**config.mk**
```make
export PLATFORM = ihp-sg13g2
export DESIGN_NAME = dh_param_loader
export DESIGN_NICKNAME = d
export VERILOG_FILES = /design/src/rtl/dh_pkg.sv /design/src/rtl/dh_shift128.sv /design/src/rtl/dh_param_loader.sv
export SDC_FILE = /design/constraint.sdc
export NUM_CORES = 1
export LEC_CHECK = 0
export BUFFER_PORTS_ARGS = -buffer_cell sg13g2_buf_2
export CORE_MARGIN = 35
export CORE_UTILIZATION = 45
export CTS_BUF_LIST = sg13g2_buf_4 sg13g2_buf_8
export DETAILED_ROUTE_END_ITERATION = 12
export GPL_TIMING_DRIVEN = 0
export MAX_ROUTING_LAYER = Metal4
export PLACE_DENSITY = 0.73
export SETUP_SLACK_MARGIN = 0.5
export SYNTH_ARGS = -nofsm -noshare
export SYNTH_HDL_FRONTEND = slang
export SYNTH_SLANG_ARGS = --single-unit
```
**constraint.sdc**
```tcl
create_clock -name clk -period 4.67 [get_ports clk]
set_input_delay 0.2335 -clock clk [delete_from_list [all_inputs] [get_ports clk]]
set_output_delay 0.2335 -clock clk [all_outputs]
set_load 0.05 [all_outputs]
```
**src/rtl/dh_pkg.sv**
```systemverilog
// ============================================================================
//  Module   : dh_pkg
//  Purpose  : Shared types and constants for the DH parameter loader.
//  Revision : 1.0  initial release
// ============================================================================
`default_nettype none

package dh_pkg;

    localparam int          FRAME_BYTES = 16;
    localparam logic [31:0] P_MIN       = 32'd3;

    typedef enum logic [2:0] {
        IDLE      = 3'd0,
        LOAD      = 3'd1,
        CHECK     = 3'd2,
        START     = 3'd3,
        WAIT_DONE = 3'd4
    } state_t;

    // A usable group needs a modulus of at least P_MIN and a generator in [1, p-1].
    function automatic logic params_ok(input logic [31:0] gen, input logic [31:0] modulus);
        return (modulus >= P_MIN) && (gen != 32'd0) && (gen < modulus);
    endfunction

endpackage

`default_nettype wire

```
**src/rtl/dh_shift128.sv**
```systemverilog
// ============================================================================
//  Module   : dh_shift128
//  Purpose  : 128-bit shadow register; bytes shift in at the LSB end.
//  Revision : 1.0  initial release
// ============================================================================
`default_nettype none

module dh_shift128
    import dh_pkg::*;
(
    input  logic         clk,
    input  logic         rst,
    input  logic         clr,
    input  logic         load_en,
    input  logic [7:0]   din,
    output logic [127:0] dout
);

    logic [127:0] r_data;

    always_ff @(posedge clk) begin
        if (rst || clr) begin
            r_data <= '0;
        end else if (load_en) begin
            r_data <= {r_data[119:0], din};
        end
    end

    assign dout = r_data;

endmodule

`default_nettype wire

```
**src/rtl/dh_param_loader.sv**
```systemverilog
// ============================================================================
//  Module   : dh_param_loader
//  Purpose  : Collects a 16-byte G/P/X/Y frame, validates it and starts the
//             key-exchange core.
//  Revision : 1.0  initial release
// ============================================================================
`default_nettype none

module dh_param_loader
    import dh_pkg::*;
#(
    parameter int TMO_CYC     = 255,
    parameter int FRAME_BYTES = dh_pkg::FRAME_BYTES
) (
    input  logic        clk,
    input  logic        rst,
    input  logic [7:0]  din,
    input  logic        din_vld,
    output logic        din_rdy,
    input  logic        core_done,
    output logic [31:0] g,
    output logic [31:0] p,
    output logic [31:0] x,
    output logic [31:0] y,
    output logic        st,
    output logic        busy,
    output logic        err
);

    localparam int                  c_idle_w   = $clog2(TMO_CYC + 1);
    localparam logic [c_idle_w-1:0] c_idle_max = c_idle_w'(TMO_CYC - 1);
    localparam logic [c_idle_w-1:0] c_idle_one = c_idle_w'(1);
    localparam logic [4:0]          c_last_cnt = 5'(FRAME_BYTES - 1);

    state_t               r_state;
    state_t               w_state_nxt;
    logic [4:0]           r_cnt;
    logic [c_idle_w-1:0]  r_idle;
    logic                 r_err;
    logic [31:0]          r_g, r_p, r_x, r_y;
    logic [127:0]         w_shadow;
    logic                 w_accept;
    logic                 w_last_byte;
    logic                 w_timeout;
    logic                 w_params_ok;
    logic                 w_reject;

    assign din_rdy     = (r_state == IDLE) || (r_state == LOAD);
    assign w_accept    = din_vld && din_rdy;
    assign w_last_byte = w_accept && (r_state == LOAD) && (r_cnt == c_last_cnt);
    // The idle count holds the number of completed empty cycles; the edge that
    // would complete the TMO_CYC-th one aborts the frame instead.
    assign w_timeout   = (r_state == LOAD) && !w_accept && (r_idle == c_idle_max);
    assign w_params_ok = params_ok(w_shadow[127:96], w_shadow[95:64]);
    assign w_reject    = (r_state == CHECK) && !w_params_ok;

    dh_shift128 u_shadow (
        .clk     (clk),
        .rst     (rst),
        .clr     (w_timeout || w_reject),
        .load_en (w_accept),
        .din     (din),
        .dout    (w_shadow)
    );

    always_ff @(posedge clk) begin
        if (rst) begin
            r_state <= IDLE;
        end else begin
            r_state <= w_state_nxt;
        end
    end

    always_comb begin
        w_state_nxt = r_state;
        unique case (r_state)
            IDLE:      if (w_accept) w_state_nxt = LOAD;
            LOAD: begin
                if (w_last_byte) begin
                    w_state_nxt = CHECK;
                end else if (w_timeout) begin
                    w_state_nxt = IDLE;
                end
            end
            CHECK:     w_state_nxt = w_params_ok ? START : IDLE;
            START:     w_state_nxt = WAIT_DONE;
            WAIT_DONE: if (core_done) w_state_nxt = IDLE;
            default:   w_state_nxt = IDLE;
        endcase
    end

    always_ff @(posedge clk) begin
        if (rst) begin
            r_cnt  <= '0;
            r_idle <= '0;
            r_err  <= 1'b0;
            r_g    <= '0;
            r_p    <= '0;
            r_x    <= '0;
            r_y    <= '0;
        end else begin
            if (w_accept) begin
                r_cnt <= (r_state == IDLE) ? 5'd1 : r_cnt + 5'd1;
            end else if (!din_rdy || w_timeout) begin
                r_cnt <= '0;
            end

            if (w_accept || r_state != LOAD || w_timeout) begin
                r_idle <= '0;
            end else begin
                r_idle <= r_idle + c_idle_one;
            end

            if ((r_state == IDLE) && w_accept) begin
                r_err <= 1'b0;
            end else if (w_timeout || w_reject) begin
                r_err <= 1'b1;
            end

            if ((r_state == CHECK) && w_params_ok) begin
                r_g <= w_shadow[127:96];
                r_p <= w_shadow[95:64];
                r_x <= w_shadow[63:32];
                r_y <= w_shadow[31:0];
            end
        end
    end

    assign g    = r_g;
    assign p    = r_p;
    assign x    = r_x;
    assign y    = r_y;
    assign err  = r_err;
    assign st   = (r_state == START);
    assign busy = (r_state == START) || (r_state == WAIT_DONE);

endmodule

`default_nettype wire

```
**ihp-sg13g2_excerpts/config.mk**
```make
# From ihp-sg13g2/config.mk (excerpt)
# The design's config.mk overrides what is set with ?=.
export DONT_USE_CELLS += \
sg13g2_lgcp_1 \
sg13g2_sighold \
sg13g2_slgcp_1 \
sg13g2_dfrbp_2
export MIN_ROUTING_LAYER    ?= Metal2
export MAX_ROUTING_LAYER    ?= Metal5
```
**ihp-sg13g2_excerpts/tech.lef**
```lef
# From ihp-sg13g2/lef/sg13g2_tech.lef (excerpt)
LAYER Metal2
  TYPE ROUTING ;
  DIRECTION VERTICAL ;
  PITCH 0.48 ;
  WIDTH 0.20 ;
END Metal2
LAYER Metal3
  TYPE ROUTING ;
  DIRECTION HORIZONTAL ;
  PITCH 0.42 ;
  WIDTH 0.20 ;
END Metal3
LAYER Metal4
  TYPE ROUTING ;
  DIRECTION VERTICAL ;
  PITCH 0.48 ;
  WIDTH 0.20 ;
END Metal4
LAYER Metal5
  TYPE ROUTING ;
  DIRECTION HORIZONTAL ;
  PITCH 0.42 ;
  WIDTH 0.20 ;
END Metal5
# From ihp-sg13g2/lef/sg13g2_stdcell.lef (excerpt)
SITE CoreSite
  CLASS CORE ;
  SIZE 0.48 BY 3.78 ;
END CoreSite
```
**ihp-sg13g2_excerpts/setRC.tcl**
```tcl
# From ihp-sg13g2/setRC.tcl (excerpt)
# kohm/um and pF/um, for estimates until the routed wires are extracted.
set_layer_rc -layer Metal2 -resistance 2.53519E-03 -capacitance 1.69121E-04
set_layer_rc -layer Metal3 -resistance 1.54329E-03 -capacitance 1.82832E-04
set_layer_rc -layer Metal4 -resistance 6.31424E-04 -capacitance 1.66454E-04
set_layer_rc -layer Metal5 -resistance 6.84051E-04 -capacitance 8.57431E-05
set_wire_rc -signal -resistance 2.07259E-03 -capacitance 1.73072E-04
set_wire_rc -clock -resistance 2.48603E-03 -capacitance 1.44812E-04
```
**ihp-sg13g2_excerpts/cells.lib**
```liberty
/* Excerpt of the cell library that the flow read, with its values unchanged. Cells: for some kinds
   of gate, the type with the most instances after synthesis of the first run. Some cells of the
   worst setup path after synthesis of the first run are included. Delay tables are given for some
   arcs of that path. Of an arc's conditions, only those that set its delay on the path are kept.
   Everything else is left out. */
/* ihp-sg13g2/lib/sg13g2_stdcell_typ_1p20V_25C.lib */
library (sg13g2_stdcell_typ_1p20V_25C) {
  delay_model : table_lookup;
  capacitive_load_unit (1,pf);
  leakage_power_unit : "1pW";
  time_unit : "1ns";
  voltage_unit : "1V";
  input_threshold_pct_fall : 50;
  input_threshold_pct_rise : 50;
  nom_temperature : 25;
  nom_voltage : 1.2;
  output_threshold_pct_fall : 50;
  output_threshold_pct_rise : 50;
  slew_lower_threshold_pct_fall : 20;
  slew_lower_threshold_pct_rise : 20;
  slew_upper_threshold_pct_fall : 80;
  slew_upper_threshold_pct_rise : 80;
  operating_conditions (sg13g2_stdcell_typ_1p20V_25C) {
    process : 1;
    temperature : 25;
    voltage : 1.2;
  }
  lu_table_template (TIMING_DELAY_7x7ds1) {
    variable_1 : input_net_transition;
    variable_2 : total_output_net_capacitance;
  }
  cell (sg13g2_a21o_1) {
    area : 12.7008;
    pin (X) {
      direction : "output";
      function : "((A1*A2)+B1)";
      timing () {
        related_pin : "B1";
        timing_sense : positive_unate;
        timing_type : combinational;
        when : "(A1 * !A2)";
        cell_fall (TIMING_DELAY_7x7ds1) {
          index_1 ("0.0186, 0.0966, 0.174, 0.3294, 0.6408, 1.263, 2.5074");
          index_2 ("0.001, 0.0234, 0.039, 0.0648, 0.108, 0.18, 0.3");
          values ( \
            "0.0901402, 0.154753, 0.190701, 0.248833, 0.345181, 0.505336, 0.771759", \
            "0.12255, 0.187535, 0.223801, 0.282021, 0.378277, 0.538487, 0.805015", \
            "0.146158, 0.212662, 0.249121, 0.307515, 0.404032, 0.564307, 0.83072", \
            "0.180788, 0.24963, 0.286374, 0.344934, 0.441959, 0.602351, 0.869126", \
            "0.228856, 0.303456, 0.340949, 0.39918, 0.496167, 0.656833, 0.923722", \
            "0.291131, 0.376099, 0.414691, 0.472539, 0.569275, 0.729958, 0.997325", \
            "0.370661, 0.475097, 0.517637, 0.578478, 0.676273, 0.835808, 1.10286" \
          );
        }
      }
    }
    pin (A1) {
      direction : "input";
      capacitance : 0.00271758;
      rise_capacitance : 0.00270998;
      fall_capacitance : 0.00272519;
    }
    pin (A2) {
      direction : "input";
      capacitance : 0.00280734;
      rise_capacitance : 0.00285139;
      fall_capacitance : 0.00276328;
    }
    pin (B1) {
      direction : "input";
      capacitance : 0.00263163;
      rise_capacitance : 0.00269596;
      fall_capacitance : 0.00256731;
    }
  }
  cell (sg13g2_dfrbpq_1) {
    area : 48.9888;
    cell_leakage_power : 510.516;
    pin (Q) {
      direction : "output";
      function : "IQ";
    }
    pin (CLK) {
      direction : "input";
      capacitance : 0.00276968;
      rise_capacitance : 0.00296935;
      fall_capacitance : 0.00253673;
    }
    pin (D) {
      direction : "input";
      capacitance : 0.00141962;
      rise_capacitance : 0.00140953;
      fall_capacitance : 0.00142972;
    }
    pin (RESET_B) {
      direction : "input";
      capacitance : 0.00508666;
      rise_capacitance : 0.00509659;
      fall_capacitance : 0.00507838;
    }
    ff (IQ,IQN) {
      clear : "RESET_B'";
      clocked_on : "CLK";
      next_state : "D";
    }
  }
  cell (sg13g2_nand2_1) {
    area : 7.2576;
    cell_leakage_power : 81.2456;
    pin (Y) {
      direction : "output";
      function : "!(A*B)";
    }
    pin (A) {
      direction : "input";
      capacitance : 0.00288593;
      rise_capacitance : 0.00292764;
      fall_capacitance : 0.00284422;
    }
    pin (B) {
      direction : "input";
      capacitance : 0.00297812;
      rise_capacitance : 0.00309603;
      fall_capacitance : 0.0028602;
    }
  }
  cell (sg13g2_nor2_1) {
    area : 7.2576;
    pin (Y) {
      direction : "output";
      function : "!(A+B)";
      timing () {
        related_pin : "A";
        timing_sense : negative_unate;
        timing_type : combinational;
        cell_fall (TIMING_DELAY_7x7ds1) {
          index_1 ("0.0186, 0.0966, 0.174, 0.3294, 0.6408, 1.263, 2.5074");
          index_2 ("0.001, 0.0234, 0.039, 0.0648, 0.108, 0.18, 0.3");
          values ( \
            "0.025147, 0.0766595, 0.111257, 0.168277, 0.263659, 0.422567, 0.687349", \
            "0.0514367, 0.123247, 0.160424, 0.218452, 0.313842, 0.472716, 0.7375", \
            "0.0665129, 0.158645, 0.202051, 0.265063, 0.362905, 0.521918, 0.786488", \
            "0.0866908, 0.21205, 0.267323, 0.343777, 0.45335, 0.618683, 0.883989", \
            "0.113926, 0.290583, 0.365769, 0.466, 0.602317, 0.793894, 1.07699", \
            "0.148626, 0.400171, 0.507214, 0.64446, 0.829718, 1.07396, 1.41199", \
            "0.191444, 0.541828, 0.697173, 0.897456, 1.15292, 1.49153, 1.93182" \
          );
        }
      }
    }
    pin (A) {
      direction : "input";
      capacitance : 0.00304068;
      rise_capacitance : 0.00301218;
      fall_capacitance : 0.00306918;
    }
    pin (B) {
      direction : "input";
      capacitance : 0.00291906;
      rise_capacitance : 0.00299277;
      fall_capacitance : 0.00284534;
    }
  }
  cell (sg13g2_nor2b_1) {
    area : 9.072;
    cell_leakage_power : 130.258;
    pin (Y) {
      direction : "output";
      function : "!(A+!B_N)";
    }
    pin (A) {
      direction : "input";
      capacitance : 0.00292348;
      rise_capacitance : 0.00299738;
      fall_capacitance : 0.00284958;
    }
    pin (B_N) {
      direction : "input";
      capacitance : 0.00226593;
      rise_capacitance : 0.00229613;
      fall_capacitance : 0.00223574;
    }
  }
}
```
# Word-level counts from Yosys, hierarchy flattened
# Index checks and enable logic that the tools add are counted.
[word_totals] ff_bits=273 input_bits=12 out_inout_bits=132 elab_cells=58
[classes] add_sub_neg=2 n_lt_le_gt_ge=2 n_eq_ne=10 muxes=9 n_reduce_logical=26
[ops] cell="$ge A32 B2 Y1 const B" n=1
[ops] cell="$lt A32 B32 Y1" n=1
[ops] cell="$reduce_bool A32 Y1" n=1
[ops] cell="$mux W5" n=3
[ops] cell="$pmux W3 S5" n=1
[ops] cell="$mux W3" n=4
[ops] cell="$logic_and A1 B1 Y1" n=10
[ops] cell="$add A8 B1 Y8 const B" n=1
[ops] cell="$eq A8 B8 Y1 const B" n=1
[ops] cell="$logic_or A1 B1 Y1" n=7
[ops] cell="$eq A3 B2 Y1 const B" n=2
[ops] cell="$add A5 B1 Y5 const B" n=1
[ops] cell="$eq A5 B4 Y1 const B" n=1
[ops] cell="$ne A2 B2 Y1 const B" n=2
[ops] cell="$reduce_or A2 Y1" n=2
[ops] cell="$eq A3 B1 Y1 const B" n=1
[ops] cell="$eq A3 B3 Y1 const B" n=1
[ops] cell="$logic_not A1 Y1" n=3
[ops] cell="$logic_not A3 Y1" n=1
[ops] cell="$ne A3 B1 Y1 const B" n=1
[ops] cell="$ne A3 B3 Y1 const B" n=1
[ops] cell="$reduce_and A3 Y1" n=1
[ops] cell="$mux W2" n=1
[ops] cell="$reduce_bool A2 Y1" n=1

# Logic depth before layout (Yosys ltp)
# Gate-level depths: netlist of the first run.
[logic_depth] depth_word=9 ltp_mapped=11

# Cells and area by module
# From an unflattened synthesis of the first run, not the netlist that was laid out.
[hier_totals] cells_unflattened=1358 hier_area_um2=26544.4
[by_module_without_submodules] module="dh_param_loader" n_inst=1 cells_each=800 area_per_inst_um2=15120.9
[by_module_without_submodules] module="dh_shift128" n_inst=1 cells_each=558 area_per_inst_um2=11423.5

# Worst setup path after synthesis of the first run
# No wires, ideal clock.
[synth_timing] kind="register to register" from="register u_shadow.r_data[90] (netlist: u_shadow.dout[90])" to="register u_shadow.r_data[0] (netlist: u_shadow.dout[0])" setup_ns=0.138 arrival_ns=1.366 required_ns=4.532 path_slack_ns=3.166 stages_incl_launch_ff=12 synth_period_minus_slack_ns=1.504 cell_sequence="dfrbpq_1 buf_16 nand2b_1 a221oi_1 a221oi_1 nor2_1 or4_1 a21o_1 buf_8 buf_16 buf_16 a221oi_1"
[synth_between] elab_chain_cells=7 word_cells_on_any_way=8 cone_classes="order compare (2); reduce/logical (6)"
[synth_rtl] element="start: declaration" line="dh_shift128.sv:19" rtl="logic [127:0] r_data;"
[synth_rtl] element="start signal: assignment" line="dh_shift128.sv:25" rtl="r_data <= {r_data[119:0], din};"
[synth_rtl] element="$ge A32 B2 Y1" line="dh_pkg.sv:23" rtl="return (modulus >= P_MIN) && (gen != 32'd0) && (gen < modulus);"
[synth_rtl] element="$logic_and A1 B1 Y1" line="dh_pkg.sv:23"
[synth_rtl] element="$logic_and A1 B1 Y1 (*)" line="dh_pkg.sv:23"
[synth_rtl] element="$logic_not A1 Y1 (*)" line="dh_param_loader.sv:55" rtl="assign w_reject = (r_state == CHECK) && !w_params_ok;"
[synth_rtl] element="$logic_and A1 B1 Y1 (*)" line="dh_param_loader.sv:55"
[synth_rtl] element="$logic_or A1 B1 Y1 (*)" line="dh_param_loader.sv:60" rtl=".clr (w_timeout || w_reject),"
[synth_rtl] element="$logic_or A1 B1 Y1 (*)" line="dh_shift128.sv:22" rtl="if (rst || clr) begin"
# Mark *: on every way between the ends. The rest lies on a longest branch, timed or not.
# A chain may end at the register's enable or synchronous reset.

# Worst setup path in the final report of the first run
[layout_timing] from="register u_shadow.r_data[68] (netlist: u_shadow.dout[68])" to="register r_p[19] (netlist: p[19])"
[layout_between] elab_chain_cells=4 word_cells_on_any_way=5 cone_classes="order compare (2); reduce/logical (3)"
[layout_rtl] element="$ge A32 B2 Y1" line="dh_pkg.sv:23"
[layout_rtl] element="$logic_and A1 B1 Y1" line="dh_pkg.sv:23"
[layout_rtl] element="$logic_and A1 B1 Y1 (*)" line="dh_pkg.sv:23"
[layout_rtl] element="$logic_and A1 B1 Y1 (*)" line="dh_param_loader.sv:120" rtl="if ((r_state == CHECK) && w_params_ok) begin"
[layout_rtl] element="end signal: assignment" line="dh_param_loader.sv:122" rtl="r_p <= w_shadow[95:64];"
[layout_rtl] element="end: declaration" line="dh_param_loader.sv:40" rtl="logic [31:0] r_g, r_p, r_x, r_y;"
# Marks and branches as above.

# Use of the excerpt's cells after synthesis of the first run
[synth_cell_usage] cell_type="dfrbpq_1" n=273 total_area_um2=13373.9
[synth_cell_usage] cell_type="nand2_1" n=272 total_area_um2=1974.1
[synth_cell_usage] cell_type="nor2b_1" n=258 total_area_um2=2340.6
[synth_cell_usage] cell_type="nor2_1" n=37 total_area_um2=268.5
[synth_cell_usage] cell_type="a21o_1" n=4 total_area_um2=50.8
[synth_cell_usage] cell_type="types not in the excerpt (32)" n=595 total_area_um2=8556.5
[synth_cell_usage] cell_type="all cells" n=1439 total_area_um2=26564.4

# Cell delays on the worst setup path before layout of the first run
# No wires, ideal clock.
[synth_launch] kind="register to register" launch_clk_at_ns=0.0000
[synth_path_arcs] cell_type="dfrbpq_1" arc="CLK->Q" edge_in_out="rise->rise" input_transition_ns=0.0000 output_load_pF=0.0173 arc_delay_ns=0.1948
[synth_path_arcs] cell_type="buf_16" arc="A->X" edge_in_out="rise->rise" input_transition_ns=0.0798 output_load_pF=0.0213 arc_delay_ns=0.0896
[synth_path_arcs] cell_type="nand2b_1" arc="A_N->Y" edge_in_out="rise->rise" input_transition_ns=0.0222 output_load_pF=0.0062 arc_delay_ns=0.0688
[synth_path_arcs] cell_type="a221oi_1" arc="B2->Y" edge_in_out="rise->fall" input_transition_ns=0.0397 output_load_pF=0.0030 arc_delay_ns=0.0665
[synth_path_arcs] cell_type="a221oi_1" arc="B2->Y" edge_in_out="fall->rise" input_transition_ns=0.0677 output_load_pF=0.0065 arc_delay_ns=0.1746
[synth_path_arcs] cell_type="nor2_1" arc="A->Y" edge_in_out="rise->fall" input_transition_ns=0.1513 output_load_pF=0.0025 arc_delay_ns=0.0677
[synth_path_arcs] cell_type="or4_1" arc="B->X" edge_in_out="fall->fall" input_transition_ns=0.0432 output_load_pF=0.0026 arc_delay_ns=0.1958
[synth_path_arcs] cell_type="a21o_1" arc="B1->X" edge_in_out="fall->fall" input_transition_ns=0.0407 output_load_pF=0.0084 arc_delay_ns=0.1208
[synth_path_arcs] cell_type="buf_8" arc="A->X" edge_in_out="fall->fall" input_transition_ns=0.0434 output_load_pF=0.0287 arc_delay_ns=0.0846
[synth_path_arcs] cell_type="buf_16" arc="A->X" edge_in_out="fall->fall" input_transition_ns=0.0271 output_load_pF=0.1676 arc_delay_ns=0.0969
[synth_path_arcs] cell_type="buf_16" arc="A->X" edge_in_out="fall->fall" input_transition_ns=0.0470 output_load_pF=0.0295 arc_delay_ns=0.0818
[synth_path_arcs] cell_type="a221oi_1" arc="A2->Y" edge_in_out="fall->rise" input_transition_ns=0.0225 output_load_pF=0.0014 arc_delay_ns=0.1238
[synth_capture] arrival_ns=1.3656 required_ns=4.5319 path_slack_ns=3.1662

==> metrics, run 1 <==
run status=finished, final reports clean; Root Driver=buf_8; largest net degree at the start of global routing=9; area growth from synthesis to layout=19.8%; n_diodes=0; hold buffers post-CTS=0; part of the power in registers=about two thirds; post-DR wirelength/cell=roughly 30 µm; die area=97900 µm²; FMAX=361 MHz; FILL cells=3126; initial antenna violation count=0; Yosys Warn Count=1; die width=313 µm; Hold Crit Class=input pin to flip-flop; Worst Path Arrival=2.94 ns; io pins=around 140; vias=~12000; DR DRC count=0; fin crit share=59.3%; Row Count=63; clk_skew=0.0135 ns; Final Max Tran Viols=0; commonest non-fill, non-tap cells in the layout=dfrbpq_1 (273), tiehi (273), nand2_1 (272); Core Box Area=roughly 58000 µm²; worst skew pair latency=between 0.2 and 0.3 ns; Tmin final=2.77 ns; Synth area leader=dfrbpq_1; Cell Int Power=3.98 mW; IR drop worst, VDD=7.74 mV; storage element area=roughly 13000 µm²; clk sink count=~270; Combinational Power Share=2.8%; Netlist cell types=37; Leak=1810 nW; TritonCTS buffer count=44; Routed WL=between 50000 and 60000 µm; syn_area_per_cell=between 15 and 20 µm²; measured slew at the worst slew-check pin=~0.84 ns; Clock power frac=roughly 30%; # nets final=roughly 2000; net switching power=713 µW; initial core utilization=45.9%; max-fanout violation count=0; CP Capture Type=flip-flop; gr ovfl total=0; multi-input logic area=10600 µm²; vias in the first global route=12300; Clock Pin Slew Worst Setup and Hold Paths=0.03 ns; Max Cap Violations=0; sequential area share after synthesis=50.3%; synthesized flop and latch total=273; Cell Area, Synth=26600 µm²; design area=31800 µm²; TritonCTS clock tree=done; Most used DFF post-synth=dfrbpq_1; # port buffers=141; Synth top area share=50.3%; Hold Vio Cnt, Final=0; slew margin rel.=66.4%; first-pass GRT wire length=89800 µm; 1st-pass router iterations=5; Synth area leaders=dfrbpq_1 (50%), nor2b_1 (8.8%), mux2_1 (8.2%), nand2_1 (7.4%), a221oi_1 (7.2%); Final setup viols=0; Final ANT Viol Nets=0; Well Taps=0; Critical Path RT=4.84 ns; pwr/cell area=around 150 nW/µm²; htree depth=3; post-CTS setup repair buffer count=0; Clock Path Buffers=3; Placed Area=between 30000 and 40000 µm²; Tot GR Track Use=10.8%; Critical Path Start Type=flip-flop; Via density=5.76; Reg2Reg Setup Slack=1.90 ns; Cells after Synth=between 1000 and 1500; gpl congestion=0.643; Fin Setup TNS=0 ns; initial DRC count=812; CP Class=flip-flop to flip-flop; RSZ-0062 raised after global routing=false; post-detail-place hpwl=46900 µm; Sw Share=15.2%; Crit Path Max Fanout=8; cts repair resizes=0; Chip Height=~310 µm; share of cells above drive strength 1=13.2%
[metal layers]
layer / up-vias / track usage, % / wire length (µm)
Metal5: - / - / 0
Metal2: 5294 / 18.5 / 29800
Metal4: 0 / 0.267 / 2170
Metal1: 6026 / - / -
Metal3: 306 / 13.2 / 27500
[worst paths after layout]
| check | from | to | cells after the start |
|---|---|---|---|
| setup / recovery | u_shadow.dout[68] | p[19] | 11 |
| hold / removal | din[6] | u_shadow.dout[6] | 3 |
| setup reg to reg | u_shadow.dout[68] | p[19] | 11 |
| hold reg to reg | u_shadow.dout[29] | u_shadow.dout[37] | 2 |
[synth_stat cells (5+ instances only)]
cell,count
dfrbpq_1,273
nand2_1,272
nor2b_1,258
a221oi_1,132
mux2_1,120
buf_1,93
nor2_1,37
nand2b_1,28
buf_16,27
inv_1,25
nor4_1,19
o21ai_1,17
xnor2_1,17
buf_8,15
nand4_1,15
a21oi_1,13
buf_2,11
buf_4,9
mux2_2,8
and2_1,7
nor3_1,6
a22oi_1,5
nand3b_1,5
[per-stage QoR]
step | power (mW) | instances | utilization, % | worst slack [ns] | hold WS (ns)
floorplan | 3.29 | 1711 | - | 3.17 | 0.276
global placement | 3.32 | 1852 | 51.6 | 2.89 | 0.306
detailed placement | 3.33 | 1966 | 53.0 | 1.85 | 0.304
CTS | 4.70 | 2017 | 55.0 | 1.83 | 0.0822
global route | 4.81 | 2017 | 55.0 | 1.66 | 0.0849
finish | 4.69 | 2017 | 55.0 | 1.90 | 0.117
[cell families after synthesis]
logic type / Yosys count / share of synthesized area (%)
xor gates and xnor gates: 21 / 1.15
DFF: 273 / 50.3
AOI/OAI and AO/OA: 172 / 8.69
and+or+nand+nor: 664 / 21.1
buffers and inverters: 180 / 9.86
other: 1 / 0.0273
muxes: 128 / 8.80
[critical path, stage by stage, from the launching register on]
cell      delay (ns)
dfrbpq_1        0.25
nand2b_1        0.13
nand4_1         0.13
and3_1          0.13
a221oi_1        0.16
o21ai_1         0.21
a21oi_2         0.19
buf_16          0.13
buf_1           0.63
buf_16          0.23
buf_1           0.24
mux2_1          0.22
[flip-flops by register name (all words and copies together), names as in the netlist]
name           cells
err                1
r_state            3
r_cnt              5
x                 32
g                 32
r_idle             8
p                 32
u_shadow.dout    128
y                 32
[cell type report]
| cell class | instances | area share [%] |
|---|---|---|
| clock inverters | 2 | 0.0741 |
| tie cells | 273 | 6.23 |
| flip-flops and latches | 273 | 42.0 |
| repair buffers | 255 | 6.62 |
| clock buffers | 49 | 3.63 |
| inverters | 25 | 0.428 |
| plain buffers | 155 | 7.80 |
| multi-input cells | 985 | 33.2 |
[power by group through the flow]
| stage | Sequential (mW) | Combinational, mW | Clock (mW) |
|---|---|---|---|
| 2_1_floorplan | 3.21 | 0.0791 | 0 |
| 3_3_place_gp | 3.21 | 0.106 | 0 |
| 3_5_place_dp | 3.21 | 0.125 | 0 |
| 4_1_cts | 3.18 | 0.125 | 1.40 |
| 5_1_grt | 3.17 | 0.147 | 1.49 |
| 6_report | 3.18 | 0.130 | 1.39 |
Power figures use the tool's default switching activity.
==> run 2, diff against run 1 <==
Settings changed: PLACE_DENSITY 0.73 to 0.75.
Clock period 4.67 ns to 2.35 ns, I/O delays scaled along.
==> run 2 against run 1 <==
Register-to-register slack got worse by 1.4 ns. Worst hold slack lost 0.085 ns. Sequential cell count is the same. Critical path depth rose by 1. Cell area increased by 6.8%. Via count grew 2.9%. Routed wire length increased by 2.9%. Final cell count up 2.2%. Clock-buffer cell count unchanged. Combinational power increased by 110%. Utilization grew 3.8 points. Critical endpoint is now y[3]. Highest routed layer unchanged.
==> metrics, run 2 (same netlist as run 1, synthesis figures left out) <==
run status=finished, final reports clean; Root Driver=buf_8; Core Box Area=57800 µm²; share of cells above drive strength 1=17.0%; crit-path max cell delay=0.22 ns; FILL cells=2977; fin crit share=80.2%; RSZ-0062 raised after global routing=true; gpl congestion=around 0.64; post-detail-place hpwl=46900 µm; Buf/Inv on CP=5; CP Class=flip-flop to flip-flop; non-filler cells, final=~2100; Cell Chain, Critical Path=buf_16, nor2b_1, a221oi_1, a221oi_1, o21ai_1, or4_1, a21oi_2, buf_2, buf_8, buf_16, buf_1, mux2_2; Fin Setup TNS=0 ns; worst setup margin=0.465 ns; pwr/cell area=approximately 270 nW/µm²; Clock Pin Slew Worst Setup and Hold Paths=0.03 ns; Final setup viols=0; Hold Vio Cnt, Final=0; slowest stage cell, crit path=a221oi_1; initial core utilization=between 40 and 50%; Largest delay share family, worst path=compound AO/OA/AOI/OAI gates; n_diodes=0; r2r startpoint=u_shadow.dout[90]; CP Capture Type=flip-flop; slew margin rel.=85.4%; commonest non-fill, non-tap cell in the layout=tiehi; Routed WL=61200 µm; die width=approximately 310 µm; Critical Path Start Type=flip-flop; clk_skew=around 0.015 ns; # nets final=2069; IR drop worst, VDD=7.88 mV; clk sink count=273; Hold Crit Class=input pin to flip-flop; htree depth=3; # port buffers=roughly 140; Crit Path Max Fanout=6; max reg flops=128; hold_sp=din[2]; dpl cells=1965; DR DRC count=0; commonest non-fill, non-tap cells in the layout=tiehi (273), nand2_1 (272), dfrbpq_1 (260); Final ANT Viol Nets=0; 1st-pass router iterations=4; Place WS=-0.468 ns; Row Count=63; storage element area=13400 µm²; Tot GR Track Use=10.9%; TritonCTS buffer count=44; Tmin final=1.88 ns; Chip Height=about 310 µm; max-fanout violation count=0; first-pass GRT wire length=91000 µm; Worst Path Arrival=between 2 and 2.5 ns; Via density=5.80; measured slew at the worst slew-check pin=0.366 ns; Final Max Tran Viols=0; worst skew pair latency=0.29 ns; Max Cap Violations=0; die area=97900 µm²; initial DRC count=777; Leak=around 1700 nW; Well Taps=0; multi-input logic area=10700 µm²; TritonCTS clock tree=done; vias=12000; largest net degree at the start of global routing=11; FMAX=between 500 and 600 MHz; area growth from synthesis to layout=28.0%; gr ovfl total=0; initial antenna violation count=0; Clock Path Buffers=3; Setup crit start=u_shadow.dout[90]; Critical Path RT=2.52 ns; vias in the first global route=12400; post-DR wirelength/cell=29.7 µm; io pins=144
[run 2: cell count changes in the layout (fill, tap and decap cells not counted), moves of 2 or more]
cell,previous run,this run
buf_16,27,66
buf_1,207,189
dfrbpq_1,273,260
dfrbpq_2,0,13
buf_8,64,73
nor4_1,19,11
nor4_2,2,10
buf_2,152,159
dlygate4sd3_1,0,5
buf_4,9,12
nor2b_1,258,256
nor2b_2,0,2
[run 2: path summary, 6_finish.rpt]
path                 endpoint  slack [ns]  cells after the start
max                      y[3]        0.47                     12
max reg2reg              y[3]        0.47                     12
min          u_shadow.dout[2]        0.03                      3
min reg2reg          r_cnt[4]        0.31                      1
[run 2: what timing repair did]
item	in CTS	in global routing
hold buffers	4	1
endpoints found under the hold margin	4	1
endpoints found under the setup margin	237	232
gates resized for setup	95	87
setup buffers	13	27
pin swaps	16	114
[run 2: worst min-delay path, stage by stage]
cell      delay, ns
buf_2          0.06
nand2_1        0.04
a221oi_1       0.07
[run 2: cell type report]
class,instances,share of cell area [%]
tie,273,5.83
multi-input combinational,985,31.4
timing repair buffer,300,12.0
inverter,25,0.400
buffer,155,7.48
clock buffer,49,3.40
clock inverter,2,0.0694
sequential,273,39.4
[run 2: layer usage]
metal / global-route usage (%) / vias up / routed length [µm]
Metal1: - / 6111 / -
Metal2: 19.1 / 5465 / 31300
Metal3: 13.0 / 392 / 27600
Metal4: 0.168 / 0 / 2410
Metal5: - / - / 0
[run 2: power breakdown]
group          switching (mW)  internal, mW
logic                   0.203        0.0634
registers             0.00953          6.30
clock network            1.22          1.54
total                    1.43          7.91
[run 2: per-stage QoR]
stage / utilization [%] / hold slack (ns) / total power, mW / instance area (µm²)
4_1_cts: 56.5 / 0.00177 / 9.35 / 32700
3_5_place_dp: 53.0 / 0.298 / 6.63 / 30600
3_3_place_gp: 51.6 / 0.290 / 6.59 / 29800
6_report: 58.8 / 0.0321 / 9.34 / 34000
5_1_grt: 58.8 / 0.00340 / 9.56 / 34000
2_1_floorplan: - / 0.230 / 6.53 / 28500
==> run 3, diff against run 2 <==
Settings changed: ABC_AREA set to 1.
Clock period 2.35 ns to 1.65 ns, I/O delays scaled along.
==> run 3 against run 2 <==
The run now ends with setup timing unresolved. Clock power rose by 42%. Routed wire length decreased by 4.7%. Clock-buffer cell count is the same. Utilization increased by 2.3 points. Synthesized cell count grew 10%. Cell area increased by 3.9%. Die area grew 0.11%. Critical path depth increased by 7. Non-clock buffer count down 55. Sequential power grew 47%. Largest power group unchanged. Highest routed layer unchanged.
==> metrics, run 3 <==
fin crit share=111%; r2r startpoint=u_shadow.dout[103]; first-pass GRT wire length=85200 µm; Routed WL=58300 µm; Clock Pin Slew Worst Setup and Hold Paths=0.03 ns; vias in the first global route=12000; n_diodes=0; simple-gate share of the synthesized area=33.1%; htree depth=3; clk_skew=between 0.008 and 0.009 ns; multi-input logic area=10900 µm²; gr ovfl total=0; Critical Path Start Type=flip-flop; CP Capture Type=flip-flop; RSZ-0062 raised after global routing=true; clk sink count=273; Worst Path Arrival=1.99 ns; failing checks=setup timing; Chip Height=313 µm; TritonCTS clock tree=done; measured slew at the worst slew-check pin=0.552 ns; vias=11500; Core Box Area=57800 µm²; Synth top area share=about 50%; Metal2 wire length=just over 30000 µm; DR DRC count=0; Via density=between 5 and 6; max reg flops=128; max-fanout violation count=0; area growth from synthesis to layout=32.8%; Hold Crit Class=input pin to flip-flop; post-detail-place hpwl=approximately 45000 µm; Final Core Density=61.1%; synthesized flop and latch total=273; Hold Path End=u_shadow.dout[5]; worst skew pair latency=0.29 ns; commonest non-fill, non-tap cells in the layout=nor2_2 (320), tiehi (273), dfrbpq_1 (243); count leader, synth=dfrbpq_1; Cell Area, Synth=26600 µm²; post-synthesis mux area share=0%; pwr/cell area=403 nW/µm²; worst setup margin=-0.174 ns; reg2reg path depth=19; storage element area=13400 µm²; Reg2Reg Setup Slack=-0.17 ns; slew margin rel.=78.0%; sequential area share after synthesis=50.3%; Netlist cell types=35; initial antenna violation count=0; Hold Vio Cnt, Final=0; post-synthesis compound-gate area fraction=5.65%; most frequent cells after synthesis=dfrbpq_1 (273), nor2_1 (256), nor2_2 (200); Synth area leaders=dfrbpq_1 (50%), nor2_2 (8.2%), nor2_1 (7.0%), nand2b_2 (4.9%), nand2_1 (4.7%); post-synthesis xor/xnor area fraction=0%; Final setup viols=249; IR drop worst, VDD=10.7 mV; commonest non-fill, non-tap cell in the layout=nor2_2; Clock Path Buffers=3; Row Count=between 60 and 70; Metal4 WL=2560 µm; TritonCTS buffer count=44; largest family of logic cells by synthesized area=simple AND/OR/NAND/NOR gates; Fin Setup TNS=-28.07 ns; FILL cells=between 2000 and 3000; die width=roughly 310 µm; post-DR wirelength/cell=26.3 µm; share of cells above drive strength 1=42.0%; largest net degree at the start of global routing=9; syn_area_per_cell=about 17 µm²; initial core utilization=46.0%; Well Taps=0; Tmin final=1.82 ns; Root Driver=buf_8; Worst Hold Depth=3; 1st-pass router iterations=4; # port buffers=142; gpl congestion=0.638; Cells after Synth=1584; Crit Path Max Fanout=8; Most used DFF post-synth=dfrbpq_1; CP Class=flip-flop to flip-flop; die area=between 90000 and 100000 µm²; worst flop-to-flop path endpoint=g[11]; Synth area leader=dfrbpq_1; Max Cap Violations=0; initial DRC count=664; Critical Path RT=1.82 ns; Final ANT Viol Nets=0; Yosys Warn Count=1; run status=complete, but fails checks; Tot GR Track Use=10.3%; wire length on Metal3=between 20000 and 30000 µm; hold_sp=din[5]; Leak=1720 nW; # nets final=2219; FMAX=548 MHz; Final Max Tran Viols=0; io pins=between 100 and 150
-- run 3: cell types whose count changed after synthesis, sizes merged, moves of 15 or more --
cell and change:
nor2b -251, a21oi +29, o21ai +87, buf -61
inv +96, xnor2 -17, nor3 +15, nand2b +101
a221oi -130, nor2 +418, mux2 -128
-- run 3: final cells by class --
class	count	area share, %
Sequential cell	273	38.0
Multi-Input combinational cell	1094	30.8
Timing Repair Buffer	305	13.4
Buffer	95	6.66
Tie cell	273	5.61
Clock buffer	49	3.27
Inverter	121	2.08
Clock inverter	4	0.0771
-- run 3: per-stage QoR --
step | setup WS (ns) | hold WS (ns) | std cells | power, mW | area [µm²]
after floorplan | 0.228 | 0.243 | 1856 | 9.94 | 28900
after global placement | -0.140 | 0.274 | 1998 | 10.1 | 30200
after CTS | -0.167 | 0.000276 | 2193 | 14.2 | 34500
after detailed placement | -1.15 | 0.228 | 2083 | 10.2 | 30900
after global routing | -0.294 | 0.00763 | 2214 | 14.6 | 35300
final | -0.174 | 0.0295 | 2214 | 14.3 | 35300
-- run 3: critical path: stages (launching register included) --
cell	delay, ns
dfrbpq_1	0.27
inv_1	0.09
a221oi_1	0.18
nand3_1	0.10
nor2b_1	0.09
nand2_2	0.07
nand2_2	0.04
nand2_2	0.05
nand2_2	0.04
nand2_2	0.07
nand3_1	0.08
buf_8	0.10
buf_16	0.08
buf_16	0.09
buf_8	0.08
buf_16	0.06
buf_4	0.08
nand2b_2	0.04
nand2_2	0.03
nor2_2	0.03
-- run 3: metal layers --
layer / GRT usage (%) / share of wire, %
Metal5: - / 0
Metal4: 0.305 / 4.4
Metal3: 12.3 / 44
Metal2: 17.7 / 52
-- run 3: repair_timing --
item,CTS,global route
pin swaps,22,31
gates resized for setup,225,90
endpoints found under the setup margin,263,272
gates cloned,0,0
hold endpoints to repair,5,1
hold buffers,4,1
setup buffers,53,20
-- run 3: how the worst max path moves through the flow --
| stage | start | end | slack, ns | cells after the start |
|---|---|---|---|---|
| global route | u_shadow.dout[66] | x[22] | -0.29 | 24 |
| global placement | u_shadow.dout[127] | g[12] | -0.14 | 14 |
| finish | u_shadow.dout[103] | g[11] | -0.17 | 19 |
| detailed placement | u_shadow.dout[91] | x[22] | -1.15 | 17 |
| floorplan | u_shadow.dout[97] | g[21] | 0.23 | 22 |
| CTS | u_shadow.dout[66] | x[22] | -0.17 | 24 |
-- run 3: logic make-up after synthesis --
group                  after synthesis
other                                1
buffers and inverters              216
AND/OR/NAND/NOR                    932
AO/OA/AOI/OAI                      162
flip-flops                         273
-- run 3: report_power, final --
part           internal, mW  switching (mW)
clock                  2.20            1.73
sequential             9.15           0.132
combinational         0.450           0.582
total                  11.8            2.45
